[config.mk]
export PLATFORM = asap7
export DESIGN_NAME = div_sched
export DESIGN_NICKNAME = d
export VERILOG_FILES = /design/src/rtl/div_sched.sv
export SDC_FILE = /design/constraint.sdc
export NUM_CORES = 1
export LEC_CHECK = 0
export BUFFER_PORTS_ARGS = -buffer_cell BUFx2_ASAP7_75t_R
export CORE_AREA = 1 1 13.2 13.4
export CORNER = TC
export CTS_BUF_LIST = BUFx4_ASAP7_75t_R
export CTS_CLUSTER_SIZE = 10
export DETAILED_ROUTE_END_ITERATION = 6
export DIE_AREA = 0 0 14.2 14.4
export PLACE_DENSITY = 0.59
export SLEW_MARGIN = 40
export SYNTH_ARGS = -nofsm -noshare
export SYNTH_HDL_FRONTEND = slang
export SYNTH_SLANG_ARGS = --single-unit
[constraint.sdc]
# times in ps, capacitances in fF
create_clock -name clock -period 600 [get_ports clock]
set_input_delay 120 -clock clock [delete_from_list [all_inputs] [get_ports clock]]
set_output_delay 120 -clock clock [all_outputs]
set_load 1 [all_outputs]
[src/rtl/div_sched.sv]
// Programmable period scheduler: issues a one-cycle tick every R clocks with IDLE/RUN/HALT control.
// Optional DIV_SCHED_TOGGLE_EN adds a registered div_clock that toggles on every tick.
module div_sched #(
  parameter int unsigned CNT_W     = 17,
  parameter int unsigned TCNT_W    = 8,
  parameter int unsigned DEF_RATIO = 100000
) (
  input  logic              clock,
  input  logic              reset,
  input  logic              start,
  input  logic              stop,
  input  logic              cfg_valid,
  input  logic [CNT_W-1:0]  cfg_ratio,
  output logic              cfg_ready,
  output logic              tick,
  output logic              div_clock,
  output logic              busy,
  output logic [TCNT_W-1:0] tick_count,
  output logic [1:0]        state_dbg
);

  // cfg handshake: a ratio transfers on a rising edge where cfg_valid && cfg_ready;
  // cfg_valid may be held, cfg_ratio must be stable while cfg_valid is high.
  typedef enum logic [1:0] {
    IDLE = 2'd0,
    RUN  = 2'd1,
    HALT = 2'd2
  } state_t;

  state_t             state, state_nxt;
  logic [CNT_W-1:0]   cnt;
  logic [CNT_W-1:0]   ratio;
  logic [CNT_W-1:0]   pend_ratio;
  logic               pend_valid;
  logic [CNT_W-1:0]   cnt_last;
  logic               cfg_accept;
  logic               launch;

  // A ratio of 0 behaves like 1, so the terminal count is 0 for both.
  assign cnt_last   = (ratio == '0) ? '0 : ratio - 1'b1;
  assign tick       = (state != IDLE) && (cnt == cnt_last);
  assign busy       = (state != IDLE);
  assign cfg_ready  = (state == IDLE) || !pend_valid;
  assign cfg_accept = cfg_valid && cfg_ready;
  assign launch     = (state == IDLE) && (state_nxt == RUN);
  assign state_dbg  = state;

  always_comb begin
    state_nxt = state;
    case (state)
      IDLE: if (start && !stop) state_nxt = RUN;
      RUN:  if (stop) state_nxt = HALT;
      HALT: begin
        if (start && !stop) state_nxt = RUN;
        else if (tick)      state_nxt = IDLE;
      end
      default: state_nxt = IDLE;
    endcase
  end

  always_ff @(posedge clock or negedge reset) begin
    if (!reset) state <= IDLE;
    else        state <= state_nxt;
  end

  always_ff @(posedge clock or negedge reset) begin
    if (!reset)                               cnt <= '0;
    else if (launch || state_nxt == IDLE || tick) cnt <= '0;
    else                                      cnt <= cnt + 1'b1;
  end

  // While a period is running, new ratios wait in pend_ratio until the terminal count.
  always_ff @(posedge clock or negedge reset) begin
    if (!reset) begin
      ratio      <= CNT_W'(DEF_RATIO);
      pend_ratio <= '0;
      pend_valid <= 1'b0;
    end else if (state == IDLE) begin
      if (cfg_accept) ratio <= cfg_ratio;
    end else begin
      if (tick && pend_valid) begin
        ratio      <= pend_ratio;
        pend_valid <= 1'b0;
      end
      if (cfg_accept) begin
        pend_ratio <= cfg_ratio;
        pend_valid <= 1'b1;
      end
    end
  end

  always_ff @(posedge clock or negedge reset) begin
    if (!reset)      tick_count <= '0;
    else if (launch) tick_count <= '0;
    else if (tick)   tick_count <= tick_count + 1'b1;
  end

`ifdef DIV_SCHED_TOGGLE_EN
  logic div_q;

  always_ff @(posedge clock or negedge reset) begin
    if (!reset)      div_q <= 1'b0;
    else if (launch) div_q <= 1'b0;
    else if (tick)   div_q <= ~div_q;
  end

  assign div_clock = div_q;
`else
  assign div_clock = 1'b0;
`endif

endmodule

==> impl_metrics.yaml, run 1 <==
routing:
  drtPass1Iterations: 4
  wl_m4_um: 64
  avgRoutedWirePerCell_um: 1.787
  drt_iter0_drc: 75
  totalWireLength_um: 1067
  ant_nets: 0
  via_per_inst: 6.638
  vias: 3963
  wl_m2_um: 442
  route.m3.wl_um: 529
  drc: 0
layout:
  layoutNonFillerInstCount: 597
  stdcell_area_um2: 66.19
  area_growth_pct: 14.21
  layout-drive-gt1-share_pct: 24.85
  diodes: 0
  fin_nets: 525
  postLayoutCoreUtil_pct: 44.84
worst_setup_path:
  path_max_fanout: 6
  worstPathRequired_ps: 480
  startpoint_type: "register"
  crit_path_end_kind: "primary output"
  crit_type: "reg2out"
  arrival_ps: 462
yosys:
  ys_types: 42
  synth_adder_area_share_pct: 0
  synth_ff_type: "DFFASRHQNx1"
  async_reset_ff_share_pct: 100.0
  synth_area_per_cell_um2: 0.1424
  yosys.area_share.xor_xnor_pct: 6.138
  ys_seq_area_share_pct: 40.55
  synth_comb_area_leader: "simple AND/OR/NAND/NOR gates"
  netlist_area_um2: 57.96
  ys_seq_elements: 62
  synth-compound-area-share_pct: 18.29
  syn_inst: 407
  yosysWarnings: 1
  synth-simple-area-share_pct: 28.65
power:
  ir_drop_uv: 1178
  p_per_area_nw_per_um2: 4479
  total_power_uw: 296.5
  leakage_nw: 47.80
cts:
  clock-sinks: 62
  clockRootBuffer: "BUFx4"
  clk_pin_slew_ps: 21
  cts_tree: "built"
  cts_buffer_depth: 2
  clk_latency_ps: 63
  h-tree-depth: 3
  numCtsBuffers: 9
  hold_buffers: 0
timing:
  tightest_slew_ps: 133.3
  tns_ps: 0
  grt_setup_unrepaired: "false"
  slew_viol_final: 0
  clock.fmax_ghz: 1.719
  clock_skew_ps: 4.277
  final.min_clock_period_ps: 581.7
  finalHoldViolCount: 0
  period_share_pct: 96.96
  maxSlewHeadroom_pct: 58.33
  setup_viol: 0
job:
  cap_violations: 0
grt:
  grt-ovfl-total: 0
  grt_pass1_wl_um: 1715
  grt_pass1_vias: 3648
  grt_util_all_layers_pct: 6.627
  grt_max_degree: 38
die:
  die_h_um: 14.40
  start_util_pct: 39.26
  die_x_um: 14.20
  num_rows: 45
  pin_count: 36
  die_area_um2: 204.5
  core_um2: 147.6
place:
  dp_cells: 574
  dpl.hpwl_um: 798.8
  portBuffers: 34
  place_congestion: 0.5834
  place_area_um2: 63.89
min_path:
  worstHoldPathType: "in2async"
run_status:
  status: "complete, no violations"
[layer usage]
| metal | track usage (%) | part of all wire [%] | up-vias |
|---|---|---|---|
| M1 | - | - | 1543 |
| M2 | 15.09 | 41 | 2230 |
| M3 | 12.80 | 50 | 156 |
| M4 | 2.414 | 6.0 | 34 |
| M5 | 2.243 | 2.8 | 0 |
| M6 | 0 | 0 | 0 |
| M7 | 0 | 0 | - |
[path summary, 6_finish.rpt]
check	startpoint	endpoint	slack, ps	cells past startpoint
worst max register to register	ratio[8]	ratio[1]	93	9
worst max-delay path	ratio[8]	tick	18	9
worst min-delay path	reset	cnt[2]	48	1
min in group clock	pend_valid	pend_valid	63	1
worst min register to register	pend_valid	pend_valid	63	1
max in group asynchronous	reset	ratio[5]	453	3
[cell type report]
class                           instances  area [µm²]
Timing Repair Buffer                   50       4.170
Clock inverter                          6      0.3791
Tie cell                               63       2.756
Multi-Input combinational cell        293       30.78
Sequential cell                        62       23.50
Fill cell                             779       81.43
Inverter                               24       1.064
Tap cell                               90       2.624
Clock buffer                            9      0.9185
[power breakdown]
part / total, mW / switching [mW] / leakage [nW] / internal [mW]
Combinational: 0.101 / 0.0549 / 35.4 / 0.0465
Sequential: 0.122 / 0.0148 / 10.9 / 0.107
Clock: 0.0731 / 0.0433 / 1.43 / 0.0298
[per-stage QoR]
| stage | setup WS (ps) | hold slack, ps |
|---|---|---|
| floorplan | 97.23 | 57.36 |
| global placement | 60.85 | 62.25 |
| detailed placement | 59.54 | 63.78 |
| CTS | 0.4859 | 63.38 |
| global route | 3.709 | 42.73 |
| finish | 18.25 | 47.96 |
[sequential cells by signal (all words and copies together), names as in the netlist]
register / flops
pend_ratio: 17
tick_count: 8
ratio: 17
cnt: 17
pend_valid: 1
state_dbg: 2
[synthesized netlist by cell type (7+ instances only)]
library cell   n  area share (%)
OAI21x1       11             2.2
AND2x2        10             1.5
AO21x1        44             6.6
NAND2x1       22             3.3
XNOR2x2       12             3.3
INVx1         24             1.8
OR3x1         17             2.6
NOR2x1        36             5.4
OA21x2         7             1.2
AND4x1         9             1.6
BUFx2         14             1.8
AND3x1        46             6.9
OR2x2          8             1.2
XOR2x2         8             2.2
AOI21x1       19             3.8
DFFASRHQNx1   62              41
[worst max-delay path, cell delays in order (launching register included)]
cell and delay (ps):
DFFASRHQNx1 73, AND4x1 52, AND3x2 42, XOR2x2 34, XOR2x2 28, OR4x1 36
OA211x2 41, OR4x1 44, NOR2x1 22, BUFx2 25
[cells in the final DEF (no fill, tap or decap), types with 17 or more instances in the layout]
| cell | n |
|---|---|
| TIEHIx1 | 62 |
| AOI21x1 | 19 |
| NOR2x1 | 36 |
| BUFx2 | 34 |
| AO21x1 | 44 |
| OR3x1 | 17 |
| AND3x1 | 45 |
| NAND2x1 | 22 |
| INVx1 | 23 |
| DFFASRHQNx1 | 62 |
[repair_timing]
item,4_1_cts,5_1_grt
endpoints found under the setup margin,1,1
hold endpoints to repair,0,0
resized for setup,0,1
setup buffers,3,3
[logic make-up (layout without fill, tap and decap cells)]
| group | after synthesis | in the layout |
|---|---|---|
| other cells | 2 | 63 |
| flops | 62 | 62 |
| xor+xnor | 22 | 22 |
| simple gates | 174 | 174 |
| compound gates | 97 | 97 |
| buf+inv | 50 | 89 |
No activity file was read; power rests on OpenSTA's default activity.
==> inputs of run 2 (changes only) <==
==> constraint.sdc (replaced) <==
# times in ps, capacitances in fF
create_clock -name clock -period 560 [get_ports clock]
set_input_delay 112 -clock clock [delete_from_list [all_inputs] [get_ports clock]]
set_output_delay 112 -clock clock [all_outputs]
set_load 1 [all_outputs]
==> run 2 against run 1 <==
  * Non-clock buffer count is 12 higher
  * Register-to-register slack worse by 59 ps
  * Clock skew is 0.42 ps higher
  * Critical path depth stayed put
  * Sequential share of layout area is 0.92 points lower
  * Total power is 13% higher
  * First-iteration DRC count is 8.0% higher
  * Hold slack better by 12 ps
  * Critical path type unchanged
  * Die area stayed put
  * Final cell count is 2.2% higher
  * Count of clock-buffer cells in the layout stayed put
  * Core utilization is 1.2 points higher
==> impl_metrics.yaml, run 2 (synthesized netlist as in run 1, its figures left out) <==
layout:
  layout-drive-gt1-share_pct: 27.31
  diodes: 0
  area_growth_pct: 17.26
  postLayoutCoreUtil_pct: 46.03
  top_regs: "cnt x17, pend_ratio x17, ratio x17"
  multi_input_area_um2: 31.19
  mostFrequentLayoutCells: "DFFASRHQNx1 (62), TIEHIx1 (62), AND3x1 (45)"
  ff_latch_area_um2: 23.50
  fin_nets: 537
  nFillCells: 792
routing:
  totalWireLength_um: 1107
  drc: 0
  ant_nets: 0
  via_per_inst: 6.685
  drt_iter0_drc: 81
  vias: 4078
  drtPass1Iterations: 4
  avgRoutedWirePerCell_um: 1.815
timing:
  tightest_slew_ps: 135.0
  period_share_pct: 98.63
  final.min_clock_period_ps: 552.3
  finalHoldViolCount: 0
  whs_ps: 59.89
  maxSlewHeadroom_pct: 57.80
  grt_setup_unrepaired: "true"
  clock_skew_ps: 4.695
  clock.fmax_ghz: 1.811
  slew_viol_final: 0
  setup_viol: 0
grt:
  grt_util_all_layers_pct: 6.925
  grt_pass1_vias: 3826
  grt_max_degree: 36
  grt-ovfl-total: 0
  grt_pass1_wl_um: 1827
power:
  pwr-share-seq_pct: 37.6
  p_switching_uw: 130.7
  ir_drop_uv: 1104
  p_per_area_nw_per_um2: 4933
  clock_power_share_pct: 26.7
  combPwrFrac_pct: 35.7
  internal_power_uw: 204.5
  swShare_pct: 38.99
  leakage_nw: 50.64
cts:
  clk_pin_slew_ps: 24
  numCtsBuffers: 9
  h-tree-depth: 3
  clock-sinks: 62
  hold_buffers: 0
  clockRootBuffer: "BUFx4"
  cts_tree: "built"
  cts_buffer_depth: 2
  clk_latency_ps: 65
die:
  core_um2: 147.6
  die_h_um: 14.40
  num_rows: 45
  die_area_um2: 204.5
  pin_count: 36
  start_util_pct: 39.26
  die_x_um: 14.20
worst_setup_path:
  path_max_fanout: 4
  arrival_ps: 440
  slowest_delay_ps: 64
  worst-path-buf-inv: 1
  startpoint_type: "register"
  r2r_slack_ps: 34
  crit_family: "simple AND/OR/NAND/NOR gates"
  crit_type: "reg2out"
  slowest_stage: "DFFASRHQNx1"
  worstPathRequired_ps: 448
  path_cells: "AND5x2, AND3x4, XOR2x2, XOR2x2, OR4x1, OA211x2, OR4x1, NOR2x1, BUFx3"
  crit_path_end_kind: "primary output"
min_path:
  worstHoldPathType: "in2async"
place:
  dpl.hpwl_um: 815.1
  portBuffers: 34
  place_congestion: 0.5644
run_status:
  status: "complete, no violations"
job:
  cap_violations: 0
-- run 2: cell types whose count changed in the layout (fill, tap and decap cells not counted) --
| cell | change |
|---|---|
| BUFx6f | +1 |
| INVx4 | +2 |
| BUFx3 | +12 |
| INVx2 | -3 |
| INVx5 | +3 |
| AND4x2 | +2 |
| AND3x4 | +2 |
| AND3x2 | -2 |
| AND5x2 | +1 |
| BUFx2 | -1 |
| INVx3 | -1 |
| AND4x1 | -2 |
| AND5x1 | -1 |
-- run 2: power by group through the flow --
stage | Combinational, mW | Sequential, mW | Clock (mW)
2_1_floorplan | 0.0973 | 0.129 | 0
5_1_grt | 0.126 | 0.127 | 0.0957
3_3_place_gp | 0.107 | 0.132 | 0
6_report | 0.120 | 0.126 | 0.0895
3_5_place_dp | 0.108 | 0.133 | 0
4_1_cts | 0.117 | 0.126 | 0.0909
-- run 2: cell type report --
type | instances | area share (%)
Multi-Input combinational cell | 293 | 45.89
Sequential cell | 62 | 34.58
Timing Repair Buffer | 62 | 7.788
Tie cell | 63 | 4.055
Tap cell | 90 | 3.862
Inverter | 24 | 1.566
Clock buffer | 9 | 1.352
Clock inverter | 7 | 0.9011
-- run 2: worst paths after layout --
path,to,from,depth (start not counted)
worst max-delay path,tick,ratio[4],9
worst min-delay path,cnt[11],reset,2
worst max register to register,ratio[0],ratio[11],11
worst min register to register,pend_valid,pend_valid,1
max in group asynchronous,ratio[5],reset,3
min in group clock,pend_valid,pend_valid,1
-- run 2: worst register-to-register path: cells and delay by family, from the launching register on --
| family | cells | stage delay [ps] |
|---|---|---|
| DFF | 1 | 66 |
| xor gates and xnor gates | 1 | 31 |
| and+or+nand+nor | 6 | 330 |
| buffers and inverters | 2 | 46 |
| AOI/OAI and AO/OA | 2 | 45 |
-- run 2: routing by layer --
metal  share of wire, %  routed length, µm  vias to the layer above  track usage (%)
M7                    0                  0                        -                0
M6                    0                  0                        0                0
M5                  2.8                 31                        0            2.163
M4                  6.7                 74                       39            2.493
M3                   50                548                      181            13.00
M2                   41                453                     2291            16.42
M1                    -                  -                     1567                -
-- run 2: through the flow --
| step | TNS (ps) | worst slack (ps) | instance area (µm²) | cells | power (mW) |
|---|---|---|---|---|---|
| after CTS | -0.6333 | -0.6333 | 66.94 | 603 | 0.3341 |
| after detailed placement | 0 | 27.24 | 64.06 | 576 | 0.2402 |
| after floorplan | 0 | 65.23 | 60.62 | 468 | 0.2262 |
| after global placement | 0 | 33.09 | 64.06 | 576 | 0.2396 |
| after global routing | -7.156 | -7.156 | 67.96 | 610 | 0.3491 |
| final | 0 | 7.669 | 67.96 | 610 | 0.3352 |
-- run 2: repair_timing --
item / in CTS / in global routing
cloned: 0 / 0
setup buffers: 11 / 5
gates resized for setup: 7 / 2
pin swaps: 5 / 2
setup endpoints to repair: 1 / 1
